--- config.mk ---
export PLATFORM = ihp-sg13g2
export DESIGN_NAME = multi_issue_unit
export DESIGN_NICKNAME = d
export VERILOG_FILES = /design/src/rtl/multi_issue_unit.sv
export SDC_FILE = /design/constraint.sdc
export NUM_CORES = 1
export LEC_CHECK = 0
export BUFFER_PORTS_ARGS = -buffer_cell sg13g2_buf_2
export CAP_MARGIN = 20
export CORE_AREA = 22 22 112 115
export CTS_BUF_LIST = sg13g2_buf_4
export CTS_CLUSTER_SIZE = 6
export DETAILED_ROUTE_END_ITERATION = 8
export DIE_AREA = 0 0 134 137
export PLACE_DENSITY = 0.52
export SYNTH_ARGS = -nofsm -noshare
export SYNTH_HDL_FRONTEND = slang
export SYNTH_SLANG_ARGS = --single-unit
--- constraint.sdc ---
create_clock -name i_clk -period 3.1 [get_ports i_clk]
set_clock_uncertainty 0.1 [all_clocks]
set_input_delay 0.62 -clock i_clk [delete_from_list [all_inputs] [get_ports i_clk]]
set_output_delay 0.62 -clock i_clk [all_outputs]
set_load 0.1 [all_outputs]
--- src/rtl/multi_issue_unit.sv ---
// multi_issue_unit: rotating-priority issue selector for a reservation station.
// Picks up to ISSUE_NUM ready entries per cycle, searching from a priority
// pointer that advances past the last entry granted.
// Ports:
//   i_clk, i_rst        clock, asynchronous active-high reset
//   i_vld_vec           per-entry ready-to-issue flags
//   i_fu_rdy            per-port functional-unit ready
//   i_flush             suppress all issue this cycle
//   o_sel_vld, o_sel    per-port grant valid and entry index (0 when not granted)
//   o_issued_vec        one-hot OR of granted entries
//   o_issue_cnt         number of grants this cycle
module multi_issue_unit #(
    parameter int unsigned ENT_NUM   = 8,
    parameter int unsigned ENT_SEL   = 3,
    parameter int unsigned ISSUE_NUM = 2
) (
    input  logic                           i_clk,
    input  logic                           i_rst,
    input  logic [ENT_NUM-1:0]             i_vld_vec,
    input  logic [ISSUE_NUM-1:0]           i_fu_rdy,
    input  logic                           i_flush,
    output logic [ISSUE_NUM-1:0]           o_sel_vld,
    output logic [ISSUE_NUM*ENT_SEL-1:0]   o_sel,
    output logic [ENT_NUM-1:0]             o_issued_vec,
    output logic [1:0]                     o_issue_cnt
);

    localparam int unsigned SEL_FULL_W = 2 * ENT_SEL;

    logic [ENT_SEL-1:0]    ptr_q;
    logic [ENT_SEL-1:0]    ptr_d;

    logic [ENT_NUM-1:0]    rot_vld;
    logic                  en0;
    logic                  en1;
    logic                  c0_found;
    logic [ENT_SEL-1:0]    c0_k;
    logic                  c1_found;
    logic [ENT_SEL-1:0]    c1_k;
    logic                  g0;
    logic                  g1;
    logic [ENT_SEL-1:0]    k1;
    logic [ENT_SEL-1:0]    last_k;
    logic [ENT_SEL-1:0]    idx0;
    logic [ENT_SEL-1:0]    idx1;
    logic [1:0]            vld_full;
    logic [SEL_FULL_W-1:0] sel_full;
    logic [ENT_NUM-1:0]    issued_vec;

    // Priority pointer; only state in the block.
    always_ff @(posedge i_clk or posedge i_rst) begin
        if (i_rst) begin
            ptr_q <= '0;
        end else begin
            ptr_q <= ptr_d;
        end
    end

    // Port enables; reset and flush mask every grant.
    always_comb begin
        en0 = i_fu_rdy[0] & ~i_flush & ~i_rst;
        en1 = 1'b0;
        if (ISSUE_NUM == 2) begin
            en1 = i_fu_rdy[ISSUE_NUM-1] & ~i_flush & ~i_rst;
        end
    end

    // Rotate so position k of rot_vld is entry (ptr+k) mod ENT_NUM.
    always_comb begin
        rot_vld = '0;
        for (int k = 0; k < ENT_NUM; k++) begin
            rot_vld[k] = i_vld_vec[ptr_q + ENT_SEL'(k)];
        end
    end

    // First and second valid positions in priority order (descending scan, lowest wins).
    always_comb begin
        c0_found = 1'b0;
        c0_k     = '0;
        c1_found = 1'b0;
        c1_k     = '0;
        for (int k = ENT_NUM - 1; k >= 0; k--) begin
            if (rot_vld[k]) begin
                c0_found = 1'b1;
                c0_k     = ENT_SEL'(k);
            end
        end
        for (int k = ENT_NUM - 1; k >= 0; k--) begin
            if (rot_vld[k] && !(c0_found && (ENT_SEL'(k) == c0_k))) begin
                c1_found = 1'b1;
                c1_k     = ENT_SEL'(k);
            end
        end
    end

    // Grant decision and pointer advance; port 1 falls back to the first candidate when port 0 idles.
    always_comb begin
        g0     = en0 & c0_found;
        k1     = g0 ? c1_k : c0_k;
        g1     = en1 & (g0 ? c1_found : c0_found);
        last_k = g1 ? k1 : c0_k;
        idx0   = ptr_q + c0_k;
        idx1   = ptr_q + k1;
        ptr_d  = ptr_q;
        if (g0 || g1) begin
            ptr_d = ptr_q + last_k + ENT_SEL'(1);
        end
    end

    // Output assembly; ungranted ports read as zero.
    always_comb begin
        vld_full   = {g1, g0};
        sel_full   = '0;
        issued_vec = '0;
        if (g0) begin
            sel_full[0 +: ENT_SEL] = idx0;
            issued_vec[idx0]       = 1'b1;
        end
        if (g1) begin
            sel_full[ENT_SEL +: ENT_SEL] = idx1;
            issued_vec[idx1]             = 1'b1;
        end
    end

    assign o_sel_vld    = vld_full[ISSUE_NUM-1:0];
    assign o_sel        = sel_full[ISSUE_NUM*ENT_SEL-1:0];
    assign o_issued_vec = issued_vec;
    assign o_issue_cnt  = 2'(g0) + 2'(g1);

endmodule

==> Word level (Yosys, flattened, before mapping) <==
Index checks and enable logic that the tools add are counted.
{ "totals": {"reg_bits": 3, "inputBits": 13, "out_inout_bits": 18, "elab_cells": 128} }
{ "op_classes": {"n_addsub": 12, "order_cmp": 12, "n_eq_ne": 7, "n_mux": 59, "n_bitwise": 9, "n_reduce_logical": 28} }
{ "ops": {"columns": ["operator", "count"], "rows": [
  ["two-way mux 3 bit", 20],
  ["less-than comparator 3 x 4 -> 1 bit (second input constant)", 10],
  ["two-way mux 1 bit", 27],
  ["binary-select mux 1 bit (select 3 bit)", 8],
  ["logical AND 1 bit", 18],
  ["two-way mux 8 bit", 2],
  ["adder 3 bit (second input constant)", 4],
  ["== test 3 bit (first input constant)", 4],
  ["adder 3 bit", 3],
  ["zero test 1 bit", 8],
  ["OR 8 bit", 1],
  ["adder 3 x 1 -> 3 bit (second input constant)", 2],
  ["adder 3 x 2 -> 3 bit (second input constant)", 2],
  ["AND 1 bit", 6],
  ["demux 1 bit (select 3 bit)", 2],
  ["== test 2 x 3 -> 1 bit (first input constant)", 2],
  ["greater-or-equal comparator 3 x 1 -> 1 bit (second input constant)", 2],
  ["== test 1 x 3 -> 1 bit (first input constant)", 1],
  ["zero test 3 bit", 1],
  ["adder 1 x 1 -> 2 bit", 1],
  ["inverter 1 bit", 2],
  ["logical OR 1 bit", 1]
]} }

==> Longest topological paths before layout <==
Gate-level depths: netlist of run 1.
{ "logic_depth": {"depth_word": 31, "mapped_depth": 15} }

==> Least setup slack after synthesis of run 1 <==
Ideal clock, no wire load.
{ "synth_path": {"path_kind": "input -> output", "from": "input i_vld_vec[0]", "to": "output o_issued_vec[2]", "arrival_time_ns": 2.939, "t_required_ns": 2.380, "path_slack_ns": -0.559, "stages": 12, "n_path_buf": 2, "path_cell_list": "mux2_1 -> mux4_1 -> buf_4 -> nor4_2 -> a21o_1 -> buf_8 -> nand3_1 -> o21ai_1 -> xor2_1 -> nand3_1 -> a21o_1 -> o21ai_1"} }
{ "synth_via": {"elab_chain_len": 30} }
{ "synth_lines": {"columns": ["item", "line", "source"], "rows": [
  ["start: declaration", "19", "input logic [ENT_NUM-1:0] i_vld_vec,"],
  ["binary-select mux 1 bit (select 3 bit)", "72", "rot_vld[k] = i_vld_vec[ptr_q + ENT_SEL'(k)];"],
  ["two-way mux 1 bit (implied by the code)", "72", null],
  ["two-way mux 3 bit (8 in a row)", "83", "if (rot_vld[k]) begin"],
  ["== test 3 bit", "89", "if (rot_vld[k] && !(c0_found && (ENT_SEL'(k) == c0_k))) begin"],
  ["logical AND 1 bit", "89", null],
  ["zero test 1 bit", "89", null],
  ["logical AND 1 bit", "89", null],
  ["two-way mux 3 bit (8 in a row)", "89", null],
  ["two-way mux 3 bit", "99", "k1 = g0 ? c1_k : c0_k;"],
  ["adder 3 bit", "103", "idx1 = ptr_q + k1;"],
  ["less-than comparator 3 x 4 -> 1 bit (implied by the code) or greater-or-equal comparator 3 x 1 -> 1 bit (tied branches)", "121", "issued_vec[idx1] = 1'b1;"],
  ["logical AND 1 bit (implied by the code)", "121", null],
  ["two-way mux 1 bit (implied by the code)", "121", null],
  ["demux 1 bit (select 3 bit)", "121", null],
  ["OR 8 bit (no source line)", null, null],
  ["two-way mux 8 bit (*)", "119", "if (g1) begin"],
  ["end: declaration", "24", "output logic [ENT_NUM-1:0] o_issued_vec,"]
]} }
Every way passes the cells marked *; elsewhere a longest branch is shown, timed or not. The select of a mux whose other input is x is not followed.

==> Final worst setup path of run 1 <==
Same ends and word-level chain as after synthesis.

==> results of run 1 <==
[stage by stage]
step	TNS (ns)	instances	setup WS [ns]	power, mW	instance area, sq um
final	-2.43	365	-0.265	2.47	4660
after global routing	-4.13	365	-0.418	2.66	4660
after detailed placement	-2.42	333	-0.251	2.11	4130
after CTS	-1.69	365	-0.187	2.37	4600
after floorplan	-3.32	227	-0.557	1.39	2770
after global placement	-2.37	333	-0.254	2.09	4130
[kinds of logic (layout without fill, tap and decap cells)]
family / after synthesis / in the layout / synth area share (%)
AOI/OAI and AO/OA: 64 / 64 / 25.2
muxes: 19 / 19 / 18.3
DFF: 3 / 3 / 5.32
buffers and inverters: 30 / 168 / 11.3
xor gates and xnor gates: 15 / 15 / 7.89
and+or+nand+nor: 96 / 96 / 32.0
[final cells by class]
type	instances	area [sq um]	share of cell area (%)
Inverter	13	76.2	1.64
Clock inverter	1	5.44	0.117
Sequential cell	3	147	3.16
Timing Repair Buffer	151	1980	42.4
Clock buffer	3	43.5	0.935
Multi-Input combinational cell	194	2410	51.7
[metal layers]
layer | up-vias | wire (um) | GRT usage [%] | share of wire (%)
Metal1 | 1114 | - | - | -
Metal2 | 978 | 4420 | 15.7 | 57
Metal3 | 54 | 3070 | 7.96 | 39
Metal4 | 0 | 338 | 0.201 | 4.3
Metal5 | - | 0 | 0 | 0
[Yosys cell counts (2+ instances only)]
master	count	area share [%]
inv_1	12	2.4
buf_4	5	2.6
a21o_1	17	7.8
xnor2_1	12	6.3
nand3_1	13	4.3
nor3_1	5	1.6
nor2b_1	4	1.3
or2_1	6	2.0
nor2_1	21	5.5
nand2b_1	6	2.0
nand2_1	16	4.2
buf_2	3	0.99
mux2_1	11	7.2
and2_1	7	2.3
buf_8	2	1.7
xor2_1	3	1.6
o21ai_1	17	5.6
a21oi_1	16	5.3
or3_1	2	0.92
nor4_2	2	1.6
and3_1	3	1.4
a22oi_1	6	2.4
dfrbpq_1	3	5.3
mux4_1	8	11
a221oi_1	8	4.2
buf_1	6	1.6
nand4_1	4	1.6
or4_1	3	1.6
[how the worst max path moves through the flow]
stage | startpoint | slack (ns) | endpoint
floorplan | i_vld_vec[0] | -0.56 | o_issued_vec[2]
global placement | i_vld_vec[7] | -0.25 | o_issued_vec[2]
detailed placement | i_vld_vec[7] | -0.25 | o_issued_vec[2]
CTS | i_vld_vec[6] | -0.19 | o_issued_vec[1]
global route | i_vld_vec[6] | -0.42 | o_issued_vec[2]
finish | i_vld_vec[0] | -0.27 | o_issued_vec[2]
[repair_timing]
| item | CTS | global route |
|---|---|---|
| gates resized for setup | 25 | 16 |
| hold buffers | 0 | 0 |
| endpoints found under the setup margin | 13 | 18 |
| pin swaps | 22 | 19 |
| setup buffers | 29 | 9 |
| cloned | 0 | 0 |
[cells in the final DEF, fill, tap and decap left out, types with 2 or more instances in the layout]
cell	Yosys	layout
nand2_1	16	15
xnor2_1	12	12
a21oi_2	0	7
and3_1	3	3
nor2b_1	4	3
nand3_1	13	13
nor2_2	1	4
a21o_2	0	5
and2_2	0	2
nor3_1	5	3
buf_2	3	31
inv_1	12	13
buf_1	6	93
or2_1	6	6
buf_8	2	8
nor4_2	2	3
nor3_2	0	2
a21o_1	17	12
o21ai_1	17	17
or4_1	3	3
nor2_1	21	18
a21oi_1	16	9
buf_4	5	4
nand4_1	4	4
a221oi_1	8	8
a22oi_1	6	6
or3_1	2	2
mux4_1	8	8
xor2_1	3	3
and2_1	7	5
buf_16	1	18
mux2_2	0	3
mux2_1	11	8
dfrbpq_1	3	3
nand2b_1	6	5
[report_power, final]
group | internal (mW) | switching [mW]
clock | 0.0360 | 0.0126
sequential | 0.0843 | 0.0323
combinational | 1.13 | 1.18
==> impl_metrics.tcl, run 1 <==
set metrics [dict create \
    fillers 479 \
    dp_hpwl_mm 5.95 \
    rsz0062_at_grt "yes" \
    hold_depth 1 \
    final_nets 379 \
    power_density_nw_per_um2 530 \
    setup_ws_ns -0.265 \
    core_area_sq_um 8140 \
    dieArea_sq_um 18400 \
    syn2layout_area_growth_pct 68.6 \
    status "finished with violations" \
    clock_sinks 3 \
    vias_per_cell 5.88 \
    drt_iter0_drc 110 \
    crit_slowest_cell "mux4_1" \
    ant_nets 0 \
    cap_violations 0 \
    wire_per_inst_um 21.4 \
    hold_viol 0 \
    antenna_cells 0 \
    cts-root-buf "buf_4" \
    drc_errors 0 \
    antenna_found_initial 0 \
    grtUsageTotal_pct 5.74 \
    grt_pass1_vias 2052 \
    whs_ns 0.306 \
    netlist_instances 227 \
    worstSkewPairLatency_ns 0.15 \
    top_register "ptr_q" \
    layout-drive-gt1-share_pct 24.9 \
    yosysSeqAreaShare_pct 5.32 \
    r2r-start "ptr_q[1]" \
    finalSetupViolCount 12 \
    num_tap_cells 0 \
    max_freq_mhz 297 \
    path_depth 16 \
    grt_pass1_wl_mm 12.4 \
    r2r_end "ptr_q[2]" \
    synth_area_sq_um 2760 \
    critical-path-top-delay-family "buffers and inverters" \
    post-route-period-util_pct 109 \
    regToRegSetupSlack_ns 0.24 \
    start_kind "primary input" \
    cts_tree "done" \
    crit_fanout 4 \
    dieWidth_um 134 \
    initial_utilization_pct 33.9 \
    worst-setup-path-type "primary input to output pin" \
    slew_headroom_pct 90.0 \
    cts_buffers 3 \
    vias 2146 \
    ir_worst_vdd_v 0.00847 \
    fanout_violations 0 \
    tightest_slew_ns 0.251 \
    min_to "ptr_q[1]" \
    grt_max_degree 9 \
    hold_class "register to register" \
    die_h_um 137 \
    finalWirelength_mm 7.83 \
    ys_types 34 \
    numPortBuffers 30 \
    min-delay-start "ptr_q[1]" \
    top_level_ports 31 \
    syn_nets 240 \
    reg2reg_depth 20 \
    synth_ff_type "dfrbpq_1" \
    slew_viol_final 0 \
    critPathArrivalTime_ns 2.65 \
    cp.required_ns 2.38 \
    htree_levels 1 \
    critPathBufInv 6 \
    fin_util_pct 57.2 \
    num_rows 24 \
    ys_ff_latch 3 \
    p_leak_nw 259 \
    gp_congestion 0.518 \
    post-route-min-period_ns 3.37 \
    overflow 0 \
    slowest_delay_ns 0.25 \
    synth_warnings 1 \
    clk_transition_reported_paths_ns 0.03 \
    worst_setup_path_end_kind "output pin" \
    synth_area_per_cell_sq_um 12.2 \
    violations "setup timing" \
    path_cells "buf_8, mux2_2, mux4_1, nor4_2, buf_1, buf_2, a221oi_1, o21ai_1, o21ai_1, buf_2, xnor2_1, nand3_1, a21o_1, o21ai_1, buf_2, buf_16" \
    clockBufferDepth 2 \
    drt_pass1_iterations 4 \
    largest_reg_flops 3 \
    top_regs "ptr_q x3" \
]
(Power assumes the default switching activity.)
==> inputs of run 2 (changes only) <==
- CORE_AREA: 22 22 112 115 -> 18 18 108 111
- DIE_AREA: 0 0 134 137 -> 0 0 126 129
==> impl_metrics.tcl, run 2 (synthesis results as in run 1) <==
set metrics [dict create \
    numPortBuffers 30 \
    clock_sinks 3 \
    crit_fanout 8 \
    fillers 472 \
    largest_reg_flops 3 \
    finalWirelength_mm 7.26 \
    grt_pass1_wl_mm 11.7 \
    clk_transition_reported_paths_ns 0.03 \
    critical-path-top-delay-family "compound AO/OA/AOI/OAI gates" \
    num_tap_cells 0 \
    worstSkewPairLatency_ns 0.15 \
    worst-setup-path-type "primary input to output pin" \
    cp-startpoint "i_vld_vec[6]" \
    cp.required_ns 2.38 \
    p_leak_nw 272 \
    gp_congestion 0.506 \
    worst_setup_path_end_kind "output pin" \
    reg2reg_depth 17 \
    layout-drive-gt1-share_pct 22.9 \
    p_sw_mw 1.13 \
    num_rows 24 \
    start_kind "primary input" \
    critPathArrivalTime_ns 2.67 \
    dieArea_sq_um 16300 \
    slew_viol_final 0 \
    whs_ns 0.489 \
    hold_class "register to register" \
    p_comb_share_pct 93.1 \
    seqPwrFrac_pct 4.8 \
    intPower_mw 1.14 \
    ir_worst_vdd_v 0.00691 \
    die_h_um 129 \
    antenna_cells 0 \
    antenna_found_initial 0 \
    multi_input_area_sq_um 2350 \
    grtUsageTotal_pct 6.17 \
    final_cell_mix "buf_1, buf_2, nor2_1" \
    netSwitchingFraction_pct 49.8 \
    cts-root-buf "buf_4" \
    syn2layout_area_growth_pct 63.1 \
    rsz0062_at_grt "yes" \
    slowest_delay_ns 0.24 \
    vias_per_cell 5.77 \
    max_freq_mhz 295 \
    dpl_worst_slack_ns -0.323 \
    tightest_slew_ns 0.253 \
    overflow 0 \
    hold_viol 0 \
    crit_slowest_cell "mux4_1" \
    core_area_sq_um 8140 \
    drt_pass1_iterations 4 \
    drc_errors 0 \
    path_depth 14 \
    r2r-start "ptr_q[0]" \
    drt_iter0_drc 84 \
    top_level_ports 31 \
    final_nets 368 \
    ant_nets 0 \
    power_frac_clock_pct 2.2 \
    fin_util_pct 55.3 \
    wire_per_inst_um 20.5 \
    vias 2041 \
    crit_end "o_issued_vec[2]" \
    cts_buffers 3 \
    cap_violations 0 \
    r2r_end "ptr_q[2]" \
    post-route-period-util_pct 109 \
    violations "setup timing" \
    grt_pass1_vias 1985 \
    final_common_cell "buf_1" \
    grt_max_degree 9 \
    status "finished with violations" \
    htree_levels 1 \
    regToRegSetupSlack_ns 0.44 \
    initial_utilization_pct 33.9 \
    ff_latch_area_sq_um 147 \
    post-route-min-period_ns 3.39 \
    dieWidth_um 126 \
    dp_hpwl_mm 5.83 \
    slew_headroom_pct 89.9 \
    power_density_nw_per_um2 505 \
    top_regs "ptr_q x3" \
    top_register "ptr_q" \
    fanout_violations 0 \
    critPathBufInv 6 \
    cts_tree "done" \
    setup_ws_ns -0.289 \
    clockBufferDepth 2 \
    path_cells "buf_16, mux2_2, mux4_1, nor4_2, buf_2, a21o_1, buf_2, inv_1, a21o_1, a21o_1, a221oi_1, buf_2, o21ai_1, buf_16" \
    finalSetupViolCount 11 \
]
run 2: changes by cell type in the layout (fill, tap and decap cells not counted), moves of 2 or more:
cell | before | now
a21oi_2 | 7 | 2
buf_1 | 93 | 83
mux2_2 | 3 | 5
mux2_1 | 8 | 6
a21oi_1 | 9 | 14
run 2: layout make-up:
| type | instances | area share, % |
|---|---|---|
| Clock inverter | 1 | 0.121 |
| Sequential cell | 3 | 3.26 |
| Clock buffer | 3 | 0.967 |
| Multi-Input combinational cell | 194 | 52.2 |
| Inverter | 13 | 1.69 |
| Timing Repair Buffer | 140 | 41.7 |
run 2: worst min path at each step:
stage / startpoint / to / slack [ns] / cells past startpoint
after floorplan: ptr_q[2] / ptr_q[2] / 0.35 / 3
after detailed placement: ptr_q[2] / ptr_q[2] / 0.47 / 2
final: ptr_q[2] / ptr_q[2] / 0.49 / 2
after global routing: ptr_q[2] / ptr_q[2] / 0.52 / 2
after CTS: ptr_q[2] / ptr_q[2] / 0.49 / 2
after global placement: ptr_q[2] / ptr_q[2] / 0.46 / 2
run 2: what timing repair did:
action                                  4_1_cts  5_1_grt
endpoints found under the setup margin       12       16
pin swaps                                     9       17
resized for setup                            16       18
setup buffers                                 8       11
cloned                                        0        0
hold buffers                                  0        0
run 2: metal layers:
metal,global-route usage [%],vias up,routed length [um]
Metal4,0,0,128
Metal2,17.0,917,4140
Metal1,-,1093,-
Metal5,0,-,0
Metal3,8.83,31,2990
run 2: worst register-to-register path: stages (launching register included):
cell	delay [ns]
dfrbpq_1	0.19
buf_4	0.13
mux2_2	0.22
mux4_1	0.24
buf_1	0.08
or4_1	0.21
buf_2	0.11
o21ai_1	0.11
nor2_1	0.07
buf_1	0.08
o21ai_1	0.18
buf_2	0.14
inv_4	0.03
buf_2	0.10
a22oi_1	0.16
a21o_1	0.15
nand4_1	0.12
xnor2_1	0.12
run 2: power groups by stage:
stage / registers, mW / clock network (mW) / logic (mW)
finish: 0.108 / 0.0492 / 2.12
floorplan: 0.0912 / 0 / 1.30
CTS: 0.108 / 0.0503 / 2.04
global route: 0.110 / 0.0519 / 2.30
detailed placement: 0.109 / 0 / 1.97
global placement: 0.107 / 0 / 1.96
run 2: through the flow:
stage	power, mW	area [sq um]	setup TNS [ns]	std cells
after floorplan	1.39	2770	-3.32	227
after global placement	2.07	4100	-2.90	333
after detailed placement	2.08	4100	-3.17	333
after CTS	2.20	4360	-1.89	344
after global routing	2.46	4510	-4.34	354
final	2.27	4510	-2.49	354
